### src/rtl/pc_unit_if.sv
// Control-FSM to program-counter bus: update strobes and operands in, fetch/link state out.
interface pc_unit_if #(
    parameter int unsigned ADDR_W = 16,
    parameter int unsigned DISP_W = 8
);
    logic              PCe;
    logic              npc_ctrl;
    logic              br_en;
    logic [DISP_W-1:0] disp;
    logic [ADDR_W-1:0] target;
    logic [ADDR_W-1:0] pc_out;
    logic [ADDR_W-1:0] link_out;
    logic              pc_updated;
    logic              halted;

    modport master (
        output PCe, npc_ctrl, br_en, disp, target,
        input  pc_out, link_out, pc_updated, halted
    );

    modport slave (
        input  PCe, npc_ctrl, br_en, disp, target,
        output pc_out, link_out, pc_updated, halted
    );
endinterface

### src/rtl/pc_unit.sv
// Program counter: edge-triggered update with increment / relative branch / absolute jump,
// link capture, and sticky halt on branch-to-self.
module pc_unit #(
    parameter int unsigned           ADDR_W   = 16,
    parameter int unsigned           DISP_W   = 8,
    parameter logic [ADDR_W-1:0]     RESET_PC = '0
) (
    input  logic       clk,
    input  logic       rst_n,
    pc_unit_if.slave   bus
);
    typedef enum logic [0:0] {RUN, HALT} state_t;

    state_t            state_q, state_d;
    logic [ADDR_W-1:0] pc_q, pc_d;
    logic [ADDR_W-1:0] link_q, link_d;
    logic              upd_q, upd_d;
    logic              halted_q, halted_d;
    logic              pce_prev_q;
    logic              trigger;
    logic [ADDR_W-1:0] disp_ext;

    // Only a fresh assertion of PCe counts; a held level must not advance twice.
    assign trigger  = bus.PCe & ~pce_prev_q;
    assign disp_ext = ADDR_W'($signed(bus.disp));

    always_ff @(posedge clk or negedge rst_n) begin
        if (!rst_n) begin
            state_q    <= RUN;
            pc_q       <= RESET_PC;
            link_q     <= RESET_PC + ADDR_W'(1);
            upd_q      <= 1'b0;
            halted_q   <= 1'b0;
            pce_prev_q <= 1'b0;
        end else begin
            state_q    <= state_d;
            pc_q       <= pc_d;
            link_q     <= link_d;
            upd_q      <= upd_d;
            halted_q   <= halted_d;
            pce_prev_q <= bus.PCe;
        end
    end

    // Next-PC selection and halt detection; jump outranks branch and masks halt.
    always_comb begin
        state_d  = state_q;
        pc_d     = pc_q;
        link_d   = link_q;
        upd_d    = 1'b0;
        halted_d = halted_q;
        case (state_q)
            RUN: begin
                if (trigger) begin
                    link_d = pc_q + ADDR_W'(1);
                    upd_d  = 1'b1;
                    if (bus.npc_ctrl) begin
                        pc_d = bus.target;
                    end else if (bus.br_en) begin
                        pc_d = pc_q + disp_ext;
                        if (bus.disp == '0) begin
                            state_d  = HALT;
                            halted_d = 1'b1;
                            upd_d    = 1'b0;
                        end
                    end else begin
                        pc_d = pc_q + ADDR_W'(1);
                    end
                end
            end
            HALT: begin
                halted_d = 1'b1;
            end
            default: begin
                state_d = RUN;
            end
        endcase
    end

    assign bus.pc_out     = pc_q;
    assign bus.link_out   = link_q;
    assign bus.pc_updated = upd_q;
    assign bus.halted     = halted_q;
endmodule
### src/flat_wrapper.sv
// flat-port wrapper written by rule: the top's interface ports become plain ports
module pc_unit_flat 
#(
    parameter int unsigned           ADDR_W   = 16,
    parameter int unsigned           DISP_W   = 8,
    parameter logic [ADDR_W-1:0]     RESET_PC = '0
)
  (clk, rst_n, bus_PCe, bus_npc_ctrl, bus_br_en, bus_disp, bus_target, bus_pc_out, bus_link_out, bus_pc_updated, bus_halted);
  pc_unit_if #(.ADDR_W(ADDR_W), .DISP_W(DISP_W)) bus_i ();
  input  logic clk;
  input  logic rst_n;
  input wire logic [$bits(bus_i.PCe)-1:0] bus_PCe;
  input wire logic [$bits(bus_i.npc_ctrl)-1:0] bus_npc_ctrl;
  input wire logic [$bits(bus_i.br_en)-1:0] bus_br_en;
  input wire logic [$bits(bus_i.disp)-1:0] bus_disp;
  input wire logic [$bits(bus_i.target)-1:0] bus_target;
  output wire logic [$bits(bus_i.pc_out)-1:0] bus_pc_out;
  output wire logic [$bits(bus_i.link_out)-1:0] bus_link_out;
  output wire logic [$bits(bus_i.pc_updated)-1:0] bus_pc_updated;
  output wire logic [$bits(bus_i.halted)-1:0] bus_halted;
  assign bus_i.PCe = bus_PCe;
  assign bus_i.npc_ctrl = bus_npc_ctrl;
  assign bus_i.br_en = bus_br_en;
  assign bus_i.disp = bus_disp;
  assign bus_i.target = bus_target;
  assign bus_pc_out = bus_i.pc_out;
  assign bus_link_out = bus_i.link_out;
  assign bus_pc_updated = bus_i.pc_updated;
  assign bus_halted = bus_i.halted;
  pc_unit #(.ADDR_W(ADDR_W), .DISP_W(DISP_W), .RESET_PC(RESET_PC)) u_core (.clk(clk), .rst_n(rst_n), .bus(bus_i));
endmodule
### config.mk
export PLATFORM = asap7
export DESIGN_NAME = pc_unit_flat
export DESIGN_NICKNAME = d
export VERILOG_FILES = /design/src/rtl/pc_unit_if.sv /design/src/rtl/pc_unit.sv /design/src/flat_wrapper.sv
export SDC_FILE = /design/constraint.sdc
export NUM_CORES = 1
export LEC_CHECK = 0
export BUFFER_PORTS_ARGS = -buffer_cell BUFx3_ASAP7_75t_R
export CAP_MARGIN = 10
export CORE_MARGIN = 1.5
export CORE_UTILIZATION = 45
export CORNER = BC
export CTS_CLUSTER_SIZE = 20
export DETAILED_ROUTE_END_ITERATION = 10
export HOLD_SLACK_MARGIN = 2.0
export PLACE_DENSITY = 0.65
export SLEW_MARGIN = 20
export SYNTH_ARGS = -nofsm -noshare
export SYNTH_HDL_FRONTEND = slang
export SYNTH_SLANG_ARGS = --single-unit
### constraint.sdc
# times in ps, capacitances in fF
create_clock -name clk -period 696 [get_ports clk]
set_clock_uncertainty 5 [all_clocks]
set_input_delay 139.2 -clock clk [delete_from_list [all_inputs] [get_ports clk]]
set_output_delay 139.2 -clock clk [all_outputs]
set_load 5 [all_outputs]
==> results.txt, run 1 <==
post-cts resize count: 0
Root Driver: BUFx2
synth warn: 1
Fin. Hold Viols: 0
GRT Overall Usage: 0.0758
peak supply drop: 1.19 mV
Post-CTS Setup Inserts: 0
Yosys reg bits: 36
hold buffers post-CTS: 0
Synth cell types: 34
synthesized area per cell: 0.122 sq um
DIE HEIGHT: 13.4 um
Reg2Reg Depth: 7
Num CTS Buffers: 5
ys async rst share: 1.00
core area: 103 sq um
Critical Path AT: 353 ps
XOR/XNOR Fraction of Synth Area: 0.0865
DP Area: 54.8 sq um
CP Launch Type: primary input
Net count, final: 496
post-synthesis sequential area ratio: 0.283
Cell Chain, Critical Path: BUFx3 > INVx1 > OA21x2 > AO21x1 > AO21x1 > OA22x2 > OR3x1 > AO32x1
CTS Sinks: 36
min Tclk post-route: 323 ps
Lkg Pwr: 34.5 nW
synth top area cells: DFFASRHQNx1, AO21x1, XNOR2x2, OR3x1, BUFx2
global route overflow: 0
Die X: 13.4 um
Max Slew Vio Count: 0
Final HPWL DP: 819 um
largest family of logic cells by synthesized area: compound AO/OA/AOI/OAI gates
setup repair after global routing missed its margin: no
Simple-Gate Fraction of Synth Area: 0.237
status: finished clean
post-layout instance area: 55.5 sq um
diode count: 0
Starting Density: 0.468
drt via density: 7.11
cell count after synthesis: 395
nature of the critical path endpoint: flop
CP peak stage delay: 49 ps
FP Rows: 37
post-route setup TNS: 0 ps
Max-Cap Viols: 0
hold path cells: 1
DIE AREA: 178 sq um
proportion of layout cells with a drive suffix above 1: 0.347
fin crit share: 0.464
adder-cell area share of the yosys netlist: 0.00968
gp weighted congestion: 0.571
Residual DRC: 0
Yosys top cell by area: DFFASRHQNx1
actual slew at the worst max-slew pin: 149 ps
htree depth: 2
Buf/Inv on CP: 2
first-pass GRT wire length: 1780 um
most used cell, CP: AO21x1
wirelength, routed: 1120 um
Clock transition at path regs: 26 ps
Routed wire per std cell: 2.07 um
PD cells: 2420 mW/mm^2
Worst path slowest cell: INVx1
Hold/Removal Path Class: reg -> reg
Worst Path Required: 726 ps
crit path kind: in -> reg
Clock Tree Buf Depth: 2
antenna viol nets, final: 0
ys flop type: DFFASRHQNx1
relative slew slack: 0.536
via count: 3846
Worst path depth: 8
port bufs: 62
DRT Pass-1 Iters: 3
initial DRC count: 103
compound-cell area share of the yosys netlist: 0.282
number of global-route vias before repair: 3533
P&R area growth vs syn: 15.1%
Worst-Skew Late Latency: 41 ps
IO Count: 63
final setup violating endpoints: 0
CTS tree: done
Crit path max-delay family: compound AO/OA/AOI/OAI gates
top-area cell type share of the netlist area: 0.283
mapped cell area: 48.2 sq um
largest net degree at the start of global routing: 37
Max Freq: 3.09 GHz
crit-path max FO: 22
[kinds of logic after synthesis]
| kind of cell | after synthesis |
|---|---|
| other | 1 |
| XOR/XNOR | 26 |
| buffers and inverters | 84 |
| AND/OR/NAND/NOR | 128 |
| flip-flops | 36 |
| AO/OA/AOI/OAI | 117 |
| adder cells (fa/ha/maj) | 3 |
[worst paths after layout]
kind / startpoint / endpoint / slack (ps)
max: bus_disp[7] / u_core.bus.pc_out[13]$_DFFE_PN0P_ / 373
min in group asynchronous: rst_n / u_core.pce_prev_q$_DFF_PN0_ / 99
min: u_core.bus.link_out[10]$_DFFE_PN0P_ / u_core.bus.link_out[10]$_DFFE_PN0P_ / 34
max in group asynchronous: rst_n / u_core.bus.link_out[0]$_DFFE_PN1P_ / 542
max reg2reg: u_core.bus.pc_out[0]$_DFFE_PN0P_ / u_core.bus.pc_out[13]$_DFFE_PN0P_ / 393
min reg2reg: u_core.bus.link_out[10]$_DFFE_PN0P_ / u_core.bus.link_out[10]$_DFFE_PN0P_ / 34
[metrics by stage]
| stage | setup slack, ps | std cells | utilization | power (W) | hold slack (ps) |
|---|---|---|---|---|---|
| 4_1_cts | 372 | 541 | 0.539 | 0.000135 | 35.6 |
| 5_1_grt | 366 | 541 | 0.539 | 0.000139 | 37.0 |
| 6_report | 373 | 541 | 0.539 | 0.000134 | 34.4 |
| 3_3_place_gp | 333 | 533 | 0.531 | 0.0000855 | 34.3 |
| 3_5_place_dp | 330 | 533 | 0.531 | 0.0000856 | 35.1 |
| 2_1_floorplan | 367 | 430 | - | 0.0000773 | 31.9 |
[power by group]
part / total [W] / internal (W) / switching (W)
clock network: 0.0000501 / 0.0000220 / 0.0000281
logic: 0.0000336 / 0.0000157 / 0.0000179
registers: 0.0000504 / 0.0000503 / 0.0000000872
[cells in the mapped netlist (all sizes together), types with 5 or more instances]
library cell,instances
INV,50
AOI211,6
OR4,5
AO22,8
NAND2,19
OA21,16
AO32,5
XNOR2,19
OR2,7
NOR2,16
OR5,6
AND3,21
OR3,34
AO21,35
OA211,15
OAI21,15
AND2,20
BUF,34
DFFASRHQN,36
XOR2,7
[layout make-up]
cell class / instances / area (sq um)
fillers: 613 / 47.5
well taps: 74 / 2.16
repair buffers: 63 / 5.51
inverters: 50 / 2.19
flip-flops and latches: 36 / 13.6
clock inverters: 1 / 0.0729
clock buffers: 7 / 0.671
multi-input cells: 274 / 29.7
tie cells: 36 / 1.57
[layer usage]
metal  global-route usage  wire length (um)  vias to the layer above
M6                      0                 0                        0
M1                      -                 -                     1464
M7                      0                 0                        -
M4                 0.0217                89                       39
M3                  0.154               559                      209
M2                  0.172               434                     2134
M5                 0.0201                37                        0
[state kept, by name, summed over array words and instances, names as in the netlist]
register,flops
u_core.pce_prev_q,1
u_core.bus.link_out,16
u_core.state_q,1
u_core.bus.pc_out,16
u_core.bus.pc_updated,1
u_core.bus.halted,1
[cells in the final DEF (no fill, tap or decap), types with 7 or more instances in the layout]
cell type and instances:
NOR2x1 16, OA21x2 16, XNOR2x2 19, OR2x2 7
AO22x1 8, TIEHIx1 36, DFFASRHQNx1 36, OR3x1 34
AND2x2 20, OA211x2 15, AO21x1 35, AND3x1 21
NAND2x1 19, INVx1 50, OAI21x1 15, XOR2x2 7
BUFx3 63
Power figures use the tool's default switching activity.
==> run 2, diff against run 1 <==
==> constraint.sdc (replaced) <==
# times in ps, capacitances in fF
create_clock -name clk -period 306 [get_ports clk]
set_clock_uncertainty 5 [all_clocks]
set_input_delay 61.2 -clock clk [delete_from_list [all_inputs] [get_ports clk]]
set_output_delay 61.2 -clock clk [all_outputs]
set_load 5 [all_outputs]
==> run 2 against run 1 <==
Clock power grew 130%. Die area stayed put. Clock-buffer cell count is the same. Power up 130%. Critical path depth rose by 2. Non-clock buffer count rose by 17. Utilization rose by 1.5 points. First-iteration DRC count is 15% lower. Global-route usage rose by 0.31 points. Combinational power up 130%. Critical endpoint is now u_core.bus.pc_out[6]$_DFFE_PN0P_. Sequential power is 130% higher. Largest power group unchanged. Cell count increased by 3.1%.
==> results.txt, run 2 (synthesis gave the netlist of run 1 again) <==
status: finished clean
Clock Tree Buf Depth: 2
core area: 103 sq um
Worst Path Required: 328 ps
Critical Path AT: 301 ps
drt via density: 7.23
P&R area growth vs syn: 18.3%
Residual DRC: 0
Non-Filler Instances: 558
post-route setup TNS: 0 ps
IO Count: 63
Num CTS Buffers: 5
Cells after DPL: 550
antenna viol nets, final: 0
CTS Sinks: 36
initial DRC count: 88
number of global-route vias before repair: 3656
Max Freq: 3.59 GHz
first-pass GRT wire length: 1850 um
nature of the critical path endpoint: flop
Post-CTS Setup Inserts: 0
CP Launch Type: flop
Cell Chain, Critical Path: INVx1 > AND2x2 > FAx1 > INVx1 > MAJx2 > OA211x2 > OR2x2 > XNOR2x2 > AO21x1 > OA211x2
FP Rows: 37
DRT Pass-1 Iters: 4
Lkg Pwr: 36.6 nW
relative slew slack: 0.702
Root Driver: BUFx2
wirelength, routed: 1180 um
peak supply drop: 1.67 mV
CP peak stage delay: 64 ps
fin crit share: 0.911
Hold/Removal Path Class: in -> reg
commonest non-fill, non-tap cells in the layout: BUFx3, INVx1, DFFASRHQNx1, TIEHIx1, AO21x1
CTS tree: done
htree depth: 2
setup repair after global routing missed its margin: no
Crit path max-delay family: flip-flops
Die X: 13.4 um
Buf/Inv on CP: 2
commonest non-fill, non-tap cell in the layout: BUFx3
DIE HEIGHT: 13.4 um
Fin Hold WS: 13.9 ps
Max Slew Vio Count: 0
PD cells: 5410 mW/mm^2
Starting Density: 0.468
global route overflow: 0
port bufs: 62
Fin. Hold Viols: 0
proportion of layout cells with a drive suffix above 1: 0.370
crit path kind: reg -> reg
Final HPWL DP: 889 um
post-cts resize count: 0
crit-path max FO: 8
min Tclk post-route: 279 ps
Worst-Skew Late Latency: 40 ps
total power draw: 0.000309 W
via count: 4035
actual slew at the worst max-slew pin: 95.3 ps
Max-Cap Viols: 0
final setup violating endpoints: 0
gp weighted congestion: 0.572
DIE AREA: 178 sq um
hold buffers post-CTS: 0
Worst path slowest cell: DFFASRHQNx1
largest net degree at the start of global routing: 37
Clock transition at path regs: 28 ps
GRT Overall Usage: 0.0789
Net count, final: 513
Routed wire per std cell: 2.11 um
diode count: 0
run 2: changes by cell type in the layout (fill, tap and decap cells not counted):
cell | previous run | this run
BUFx6f | 0 | 1
BUFx3 | 63 | 79
run 2: final cells by class:
type | count | area [sq um]
tap | 74 | 2.16
clock inverter | 1 | 0.0729
timing repair buffer | 80 | 7.06
fill | 607 | 46.0
tie | 36 | 1.57
clock buffer | 7 | 0.671
sequential | 36 | 13.6
inverter | 50 | 2.19
multi-input combinational | 274 | 29.7
run 2: path summary, 6_finish.rpt:
path | from | end | slack [ps] | cells past startpoint
min in group asynchronous | rst_n | u_core.bus.link_out[10]$_DFFE_PN0P_ | 23 | 1
worst min-delay path | bus_PCe | u_core.pce_prev_q$_DFF_PN0_ | 14 | 1
worst max register to register | u_core.bus.pc_out[0]$_DFFE_PN0P_ | u_core.bus.pc_out[6]$_DFFE_PN0P_ | 27 | 10
worst max-delay path | u_core.bus.pc_out[0]$_DFFE_PN0P_ | u_core.bus.pc_out[6]$_DFFE_PN0P_ | 27 | 10
worst min register to register | u_core.bus.link_out[10]$_DFFE_PN0P_ | u_core.bus.link_out[10]$_DFFE_PN0P_ | 34 | 1
max in group asynchronous | rst_n | u_core.bus.link_out[0]$_DFFE_PN1P_ | 227 | 1
run 2: power by group:
group / leakage [nW] / switching (W) / internal (W)
clock network: 0.538 / 0.0000651 / 0.0000502
logic: 32.1 / 0.0000417 / 0.0000369
registers: 3.97 / 0.000000204 / 0.000115
run 2: stage by stage:
step | setup WS [ps] | cell area [sq um] | utilization
after floorplan | 27.0 | 49.7 | -
after global placement | 36.2 | 56.3 | 0.546
after detailed placement | 33.6 | 56.3 | 0.546
after CTS | 27.8 | 57.1 | 0.554
after global routing | 17.4 | 57.1 | 0.554
final | 27.1 | 57.1 | 0.554
run 2: metal layers:
layer  track usage  vias up  wire, um
M7               0        -         0
M4          0.0224       43       117
M1               -     1499         -
M5          0.0175        0        39
M6               0        0         0
M2           0.174     2203       430
M3           0.167      290       593
